`config.mk`:
```
export PLATFORM = ihp-sg13g2
export DESIGN_NAME = pipelined_adder
export DESIGN_NICKNAME = d
export VERILOG_FILES = /design/src/rtl/pipelined_adder.sv
export SDC_FILE = /design/constraint.sdc
export NUM_CORES = 1
export LEC_CHECK = 0
export ABC_AREA = 1
export BUFFER_PORTS_ARGS = -buffer_cell sg13g2_buf_1
export CORE_UTILIZATION = 45
export DETAILED_ROUTE_END_ITERATION = 7
export PLACE_DENSITY = 0.65
export SLEW_MARGIN = 0
export SYNTH_ARGS = -nofsm -noshare
export SYNTH_HDL_FRONTEND = slang
export SYNTH_SLANG_ARGS = --single-unit
export TNS_END_PERCENT = 5
```
`constraint.sdc`:
```
create_clock -name clk -period 2.1 [get_ports clk]
set_input_delay 0.315 -clock clk [delete_from_list [all_inputs] [get_ports clk]]
set_output_delay 0.315 -clock clk [all_outputs]
set_load 0.03 [all_outputs]
```
`src/rtl/pipelined_adder.sv`:
```
// rtl/pipelined_adder.sv - carry-pipelined adder/subtractor, one SEG-bit slice per stage
// Each stage adds one slice; higher operand slices ride along in skew regs, finished low slices in the sum reg.

module pipelined_adder #(
    parameter int WIDTH = 10,
    parameter int SEG   = 5
) (
    input  logic             clk,
    input  logic             rst,
    input  logic             in_valid,
    output logic             in_ready,
    input  logic [WIDTH-1:0] a,
    input  logic [WIDTH-1:0] b,
    input  logic             ci,
    input  logic             sub,
    output logic             out_valid,
    input  logic             out_ready,
    output logic [WIDTH-1:0] s,
    output logic             co,
    output logic             ov
);

    localparam int NST = WIDTH / SEG;

    logic             w_en;
    logic [WIDTH-1:0] w_b_int;
    logic             w_c_int;
    logic             r_ov;

    assign w_b_int = sub ? ~b : b;
    assign w_c_int = sub | ci;

    genvar k;
    for (k = 0; k < NST; k++) begin : g_st
        localparam int RW = WIDTH - k * SEG;
        localparam int SW = (k + 1) * SEG;

        logic [RW-1:0]  w_ain;
        logic [RW-1:0]  w_bin;
        logic           w_cin;
        logic           w_vin;
        logic [SEG:0]   w_sum;
        logic [SW-1:0]  w_snext;
        logic           r_v;
        logic           r_c;
        logic [SW-1:0]  r_s;

        if (k == 0) begin : g_in
            assign w_ain   = a;
            assign w_bin   = w_b_int;
            assign w_cin   = w_c_int;
            assign w_vin   = in_valid;
            assign w_snext = w_sum[SEG-1:0];
        end else begin : g_in
            // Skew registers: the not-yet-added upper slices, aligned so slice 0 is this stage's
            logic [RW-1:0] r_a;
            logic [RW-1:0] r_b;

            always_ff @(posedge clk or posedge rst) begin
                if (rst) begin
                    r_a <= '0;
                    r_b <= '0;
                end else if (w_en && g_st[k-1].w_vin) begin
                    r_a <= g_st[k-1].w_ain[RW+SEG-1:SEG];
                    r_b <= g_st[k-1].w_bin[RW+SEG-1:SEG];
                end
            end

            assign w_ain   = r_a;
            assign w_bin   = r_b;
            assign w_cin   = g_st[k-1].r_c;
            assign w_vin   = g_st[k-1].r_v;
            assign w_snext = {w_sum[SEG-1:0], g_st[k-1].r_s};
        end

        assign w_sum = {1'b0, w_ain[SEG-1:0]} + {1'b0, w_bin[SEG-1:0]} + {{SEG{1'b0}}, w_cin};

        // Data only loads with a valid beat, so outputs keep the last result while idle
        always_ff @(posedge clk or posedge rst) begin
            if (rst) begin
                r_v <= 1'b0;
                r_c <= 1'b0;
                r_s <= '0;
            end else if (w_en) begin
                r_v <= w_vin;
                if (w_vin) begin
                    r_s <= w_snext;
                    r_c <= w_sum[SEG];
                end
            end
        end

        if (k == NST - 1) begin : g_last
            always_ff @(posedge clk or posedge rst) begin
                if (rst) begin
                    r_ov <= 1'b0;
                end else if (w_en && w_vin) begin
                    r_ov <= (w_ain[SEG-1] == w_bin[SEG-1]) && (w_sum[SEG-1] != w_ain[SEG-1]);
                end
            end
        end
    end

    assign w_en      = !out_valid || out_ready;
    assign in_ready  = w_en;
    assign out_valid = g_st[NST-1].r_v;
    assign s         = g_st[NST-1].r_s;
    assign co        = g_st[NST-1].r_c;
    assign ov        = r_ov;

endmodule
```
# Yosys cells after proc, flatten, opt, wreduce, memory -nomap -nowiden

Index checks and enable logic that the tools add are counted.

Register bits after elaboration: 30

Equality and inequality tests: 2
Bitwise logic cells: 2
Muxes and demuxes: 1
Add/sub/neg operators: 4
Reduce and logical (&&, ||, !) cells: 7

Operators by type and width:

| operator                               | number |
|---|---|
| 5-bit by 5-bit adder with 6-bit output | 2 |
| 6-bit by 1-bit adder with 6-bit output | 2 |
| 10-bit 2-to-1 mux                      | 1 |
| 10-bit inverter                        | 1 |
| 2-bit AND reduction                    | 2 |
| 1-bit logical AND                      | 3 |
| 1-bit equality test                    | 1 |
| 1-bit zero test                        | 1 |
| 1-bit logical OR                       | 1 |
| 1-bit != test                          | 1 |
| 1-bit bitwise OR                       | 1 |

# Logic depth before layout (Yosys ltp)

Gate-level depths: netlist of run 1.

Depth after elaboration: 4
Depth in mapped cells: 11

# Worst setup path after synthesis of run 1

OpenSTA, ideal clock, no wires.

Path kind: input-to-reg
From: input out_ready
To: register g_st[1].g_in.r_b[0]
Buffers on the path: 2
Cell stages on the path: 6
Data required time: 1972 ps
Arrival time: 1136 ps
Setup slack: 836 ps
Cells stage by stage: nand2b_1 -> nand2_1 -> buf_1 -> buf_1 -> nand2_1 -> o21ai_1

Word-level cells in the longest chain between the ends: 2

Ends and longest elaborated chain:

| element              | line | source |
|---|---|---|
| from (decl)          | 17   | `input logic out_ready,` |
| 1-bit logical OR     | 104  | `assign w_en = !out_valid \|\| out_ready;` |
| 1-bit logical AND    | 63   | `end else if (w_en && g_st[k-1].w_vin) begin` |
| to (signal assigned) | 65   | `r_b <= g_st[k-1].w_bin[RW+SEG-1:SEG];` |
| to (decl)            | 57   | `logic [RW-1:0] r_b;` |

No other way between the ends.
A chain may end at the register's enable or synchronous reset.

# Worst setup path after layout of run 1

From: input sub
To: register g_st[0].r_s[4]

Word-level cells in the longest chain between the ends: 3
Elaborated cells on any way between the ends: 4
Those cells by class: 2 x add/sub; 1 x mux; 1 x bitwise

Ends and longest elaborated chain:

| element                                  | line | source |
|---|---|---|
| from (decl)                              | 15   | `input logic sub,` |
| 10-bit 2-to-1 mux                        | 30   | `assign w_b_int = sub ? ~b : b;` |
| 5-bit by 5-bit adder with 6-bit output   | 76   | `assign w_sum = {1'b0, w_ain[SEG-1:0]} + {1'b0, w_bin[SEG-1:0]} + {{SEG{1'b0}}, w_cin};` |
| 6-bit by 1-bit adder with 6-bit output * | 76   |  |
| to (signal assigned)                     | 87   | `r_s <= w_snext;` |
| to (decl)                                | 46   | `logic [SW-1:0] r_s;` |

Mark *: on every way between the ends. The rest lies on a longest branch, timed or not.

==> impl_metrics.ini, run 1 <==
[status]
status = complete, no violations

[worst_setup_path]
worstSetupPathType = primary input to flip-flop
startpoint_type = primary input
reg2reg_from = g_st[1].g_in.r_a[0]
path_max_fanout = 6
crit_arrival_ns = 1.42
crit_path_end_kind = flip-flop
cp-startpoint = sub
critPathRequiredTime_ns = 2.20

[cts]
tritoncts = done
cts_hold_buf = 0
clk_path_buf_depth = 2
insertion_delay_ns = 0.21
cts_resized = 0
clock-root-buffer = buf_4
h-tree-depth = 3
numCtsBuffers = 9
post-cts-setup-buffers = 0
path_clk_slew_ns = 0.04
clock-sinks = 30

[sta]
period_needed_ns = 1.32
hold_viol_final = 0
setup-violations-final = 0
fin_crit_sh_pct = 62.8
drv_slew = 0
timing.fmax_ghz = 0.758
relSlewSlack_pct = 91.0
drv_fanout = 0
rsz0062_at_grt = false
fin_worst_skew_ns = 0.00306
worstMarginPinSlew_ns = 0.226
tns_ns = 0
whs_ns = 0.291

[power_and_ir_drop]
power_density_nw_per_um2 = 548
ir_drop_mv = 7.79
switchingPower_uw = 458
switching_share_pct = 25.8
seq_power_share_pct = 59.1
combPwrFrac_pct = 24.5
internal-power_mw = 1.32
power_leakage_nw = 183
p_clk_share_pct = 16.4
power_mw = 1.77

[global_route]
grt_max_degree = 9
grt_pass1_vias = 1322
grt_overflow_total = 0
grt_first_pass_wirelength_um = 7660
grt_usage_pct = 5.41
antenna_found_initial = 0

[synth]
synth_top_area_cell = dfrbpq_1
synth-seq-cells = 30
synth_nets = 189
yosys_warnings = 1
ys_seq_area_share_pct = 52.3
synthTopCellsByArea = dfrbpq_1, nand2_1, xnor2_1
synth_top_area_share_pct = 52.3
synth_area_sq_um = 2810
synthDistinctLibCells = 21
synthCells = 163
syn_avg_cell_area_sq_um = 17.2

[cells_and_area]
final_common_cell = buf_1
finish.utilization_pct = 54.5
fill_cells = 358
diodes = 0
drive_gt1_share_pct = 6.85
syn2layout_area_growth_pct = 15.3
mostFrequentLayoutCells = buf_1, nand2_1, dfrbpq_1
fin_cells = 219
nNetsFinal = 245

[worst_hold_path]
hold_path.startpoint = a[7]
hp-class = primary input to flip-flop

[detailed_routing]
viasPerCell = 5.42
ant_nets = 0
routedWlPerCell_um = 20.8
metal2Wirelength_um = 2500
drc = 0
dr.pass1.iters = 4
wl_metal4_um = 52
drtIter0Drc = 32
wirelength_um = 4560
metal3WireLength_um = 2010
num_vias = 1186

[floorplanning]
start_util_pct = 47.2
coreArea_sq_um = 5950
die_area_sq_um = 13000
std_cell_rows = 20
dieHeight_um = 114
tap-cell-count = 0
io_pins = 40
die_x_um = 114

[placement]
port_buffers = 39
gp_congestion = 0.493
hpwlAfterDp_um = 3720
dp_cells = 208

[run]
drv_cap = 0
synthesized netlist by cell type:
| cell | instances |
|---|---|
| buf_1 | 3 |
| a22oi_1 | 1 |
| mux2_1 | 9 |
| or2_1 | 1 |
| nand2_1 | 33 |
| o21ai_1 | 14 |
| nand3b_1 | 1 |
| inv_2 | 1 |
| dfrbpq_1 | 30 |
| nand3_1 | 9 |
| nor3_1 | 1 |
| a21oi_1 | 5 |
| nor2b_1 | 2 |
| nor2_1 | 8 |
| inv_1 | 12 |
| nand2b_1 | 3 |
| nand2_2 | 5 |
| buf_16 | 1 |
| xnor2_1 | 14 |
| xor2_1 | 8 |
| a21o_1 | 2 |
metal layers:
metal,share of wire (%),vias up,global-route usage (%)
Metal5,0,-,0
Metal4,1.1,0,0
Metal3,44,10,8.76
Metal2,55,515,13.4
Metal1,-,661,-
metrics by stage:
stage                     setup slack, ns  cell area, sq um
after CTS                           0.781              3240
after global routing                0.664              3240
after global placement              0.653              3100
final                               0.781              3240
after floorplan                     0.836              2810
after detailed placement            0.553              3100
final timing paths:
check / end / slack, ns / depth (start not counted)
worst max-delay path: g_st[0].r_s[4] / 0.78 / 11
worst min-delay path: g_st[1].g_in.r_a[2] / 0.29 / 2
worst max register to register: s[9] / 0.91 / 10
worst min register to register: s[9] / 0.29 / 2
max in group asynchronous: g_st[1].g_in.r_b[2] / 1.24 / 4
min in group asynchronous: g_st[1].g_in.r_a[3] / 0.39 / 2
area by class of cell:
cell class / instances / area, sq um / share of cell area, %
multi-input cells: 116 / 1200 / 37.1
repair buffers: 49 / 356 / 11.0
inverters: 13 / 72.6 / 2.24
clock buffers: 9 / 131 / 4.03
flip-flops and latches: 30 / 1470 / 45.4
clock inverters: 2 / 10.9 / 0.336
worst max-delay path, cell delays in order:
cell	delay [ns]
buf_1	0.14
buf_1	0.22
xor2_1	0.19
xor2_1	0.17
nand2_1	0.09
nand2_2	0.05
nand2_2	0.06
nand2_2	0.04
nand2_2	0.05
nand3_1	0.04
nand2_1	0.04
power by group through the flow:
stage	clock network (mW)	registers [mW]	logic (mW)
CTS	0.301	1.05	0.442
finish	0.290	1.05	0.435
detailed placement	0	1.06	0.440
global route	0.324	1.07	0.487
floorplan	0	1.15	0.226
global placement	0	1.06	0.431
cells by family (layout without fill, tap and decap cells):
family / Yosys count / in the layout / share of synthesized area, %
simple gates: 63 / 63 / 18.1
flops: 30 / 30 / 52.3
compound gates: 22 / 22 / 7.42
xor+xnor: 22 / 22 / 11.4
buf+inv: 17 / 73 / 4.97
mux: 9 / 9 / 5.81
flip-flops by register name, indices dropped and copies added, names as in the netlist:
register / cells
g_st.g_in.r_b: 5
g_st.r_v: 1
s: 10
out_valid: 1
co: 1
g_st.r_s: 5
g_st.r_c: 1
ov: 1
g_st.g_in.r_a: 5
(Power assumes the default switching activity.)
==> run 2: changes to the inputs <==
ABC_AREA = 0   (was 1)
PLACE_DENSITY = 0.67   (was 0.65)
clock period = 1.2 ns   (was 2.1 ns; I/O delays follow)
==> run 2 against run 1 <==
  * Worst setup slack got worse by 0.68 ns
  * Hold slack worse by 0.14 ns
  * Sequential share of layout area fell by 5.1 points
  * Largest cell class unchanged
  * Sequential power increased by 77%
  * Register-to-register slack worse by 0.81 ns
  * Critical endpoint is now ov
  * Global-route usage decreased by 0.14 points
  * Combinational power is 83% higher
  * Die area rose by 5.8%
  * Cell area increased by 13%
  * Largest power group unchanged
  * Count of clock-buffer cells in the layout is the same
  * Clock power increased by 74%
  * Critical path depth shrank 4
==> impl_metrics.ini, run 2 <==
[status]
status = complete, no violations

[detailed_routing]
num_vias = 1343
wl_metal4_um = 54
drc = 0
ant_nets = 0
dr.pass1.iters = 4
viasPerCell = 5.39
wirelength_um = 4940
metal3WireLength_um = 2080
drtIter0Drc = 87
highest_layer = Metal4
metal2Wirelength_um = 2800
routedWlPerCell_um = 19.8

[worst_hold_path]
holdPathStages = 2
holdPathEnd = g_st[1].g_in.r_a[1]
hold_path.startpoint = a[6]
hp-class = primary input to flip-flop

[synth]
yosys-top-cells-count = dfrbpq_1, o21ai_1, xnor2_1, nand2_1, mux2_1
synthMuxAreaShare_pct = 6.55
synth-simple-area-share_pct = 12.3
synth_top_area_share_pct = 48.2
synthTopCellsByArea = dfrbpq_1, xnor2_1, o21ai_1
synth_area_sq_um = 3050
yosys_warnings = 1
synth.most_common_cell = dfrbpq_1
synthXorXnorAreaFrac_pct = 13.3
synth_comb_area_leader = compound AO/OA/AOI/OAI gates
synth_top_area_cell = dfrbpq_1
syn_avg_cell_area_sq_um = 17.1
ys_seq_area_share_pct = 48.2
synth_nets = 204
synth_top_flop_cell = dfrbpq_1
synthDistinctLibCells = 24
synth-seq-cells = 30
synthCells = 178
synth-compound-area-share_pct = 15.8

[cells_and_area]
largest_reg_flops = 10
drive_gt1_share_pct = 7.23
final_common_cell = buf_1
diodes = 0
mostFrequentLayoutCells = buf_1, dfrbpq_1, o21ai_1
nNetsFinal = 275
postLayoutCellArea_sq_um = 3650
finish.utilization_pct = 56.3
syn2layout_area_growth_pct = 19.7

[sta]
hold_viol_final = 0
whs_ns = 0.149
timing.fmax_ghz = 0.911
setup-violations-final = 0
finalWorstSetupSlack_ns = 0.103
period_needed_ns = 1.10
drv_slew = 0
tns_ns = 0
rsz0062_at_grt = false
relSlewSlack_pct = 91.3
fin_worst_skew_ns = 0.00293
fin_crit_sh_pct = 91.5
worstMarginPinSlew_ns = 0.219
drv_fanout = 0

[power_and_ir_drop]
power_leakage_nw = 190
ir_drop_mv = 3.71
power_density_nw_per_um2 = 866

[global_route]
grt_pass1_vias = 1391
antenna_found_initial = 0
grt_overflow_total = 0
grt_first_pass_wirelength_um = 8060
grt_max_degree = 9
grt_usage_pct = 5.28

[floorplanning]
tap-cell-count = 0
die_x_um = 117
dieHeight_um = 117
io_pins = 40
coreArea_sq_um = 6480
die_area_sq_um = 13800
std_cell_rows = 21
start_util_pct = 47.1

[worst_setup_path]
rr_worst_depth = 7
critPathRequiredTime_ns = 1.29
path_max_fanout = 5
r2r_setup_slack_ns = 0.10
worstSetupPathType = flip-flop to flip-flop
reg2reg_from = g_st[1].g_in.r_a[0]
crit_arrival_ns = 1.18
regToRegEndpoint = ov
startpoint_type = flip-flop
crit_path_end_kind = flip-flop

[run]
drv_cap = 0

[cts]
tritoncts = done
clock-root-buffer = buf_4
h-tree-depth = 3
clk_path_buf_depth = 2
path_clk_slew_ns = 0.04
numCtsBuffers = 9
insertion_delay_ns = 0.22
clock-sinks = 30
cts_hold_buf = 0
post-cts-setup-buffers = 0

[placement]
gp_congestion = 0.520
place_ws_ns = -0.0941
hpwlAfterDp_um = 4010
port_buffers = 39
dpl-instance-area_sq_um = 3500
==> run 2: per-layer routing <==
metal,up-vias,track usage (%)
Metal5,-,0
Metal4,0,0
Metal3,15,7.69
Metal2,558,14.3
Metal1,770,-
==> run 2: logic make-up (layout without fill, tap and decap cells) <==
logic type | after synthesis | in the layout
buffers and inverters | 16 | 87
XOR/XNOR | 28 | 28
AO/OA/AOI/OAI | 48 | 48
multiplexers | 11 | 11
flip-flops | 30 | 30
AND/OR/NAND/NOR | 45 | 45
==> run 2: layout make-up <==
cell class,instances,area (sq um)
Fill cell,385,2830
Sequential cell,30,1470
Multi-Input combinational cell,132,1470
Timing Repair Buffer,67,510
Clock buffer,9,131
Inverter,9,61.7
Clock inverter,2,10.9
==> run 2: worst max-delay path by stage <==
| stage | startpoint | endpoint | slack (ns) |
|---|---|---|---|
| detailed placement | a[1] | g_st[0].r_s[3] | -0.09 |
| floorplan | out_valid | s[6] | 0.02 |
| CTS | g_st[1].g_in.r_a[0] | ov | 0.06 |
| finish | g_st[1].g_in.r_a[0] | ov | 0.10 |
| global placement | a[1] | g_st[0].r_c | -0.05 |
| global route | g_st[1].g_in.r_a[0] | ov | 0.02 |
==> run 2: timing repair <==
item | CTS | global route
hold endpoints to repair | 0 | 0
setup endpoints to repair | 0 | 2
gates resized for setup | 0 | 1
==> run 2: per-stage QoR <==
| stage | instances | total power, mW |
|---|---|---|
| 2_1_floorplan | 178 | 2.43 |
| 3_3_place_gp | 238 | 2.66 |
| 3_5_place_dp | 238 | 2.68 |
| 4_1_cts | 249 | 3.19 |
| 5_1_grt | 249 | 3.33 |
| 6_report | 249 | 3.16 |
==> run 2: power breakdown <==
group | internal, mW | switching (mW)
clock | 0.278 | 0.226
sequential | 1.74 | 0.119
combinational | 0.327 | 0.469
==> run 2: critical path, cell delays in order, from the launching register on <==
cell	delay [ns]
dfrbpq_1	0.22
a21oi_1	0.10
nor2_2	0.10
a221oi_1	0.09
or3_1	0.22
nor2_1	0.08
a22oi_1	0.07
o21ai_1	0.08
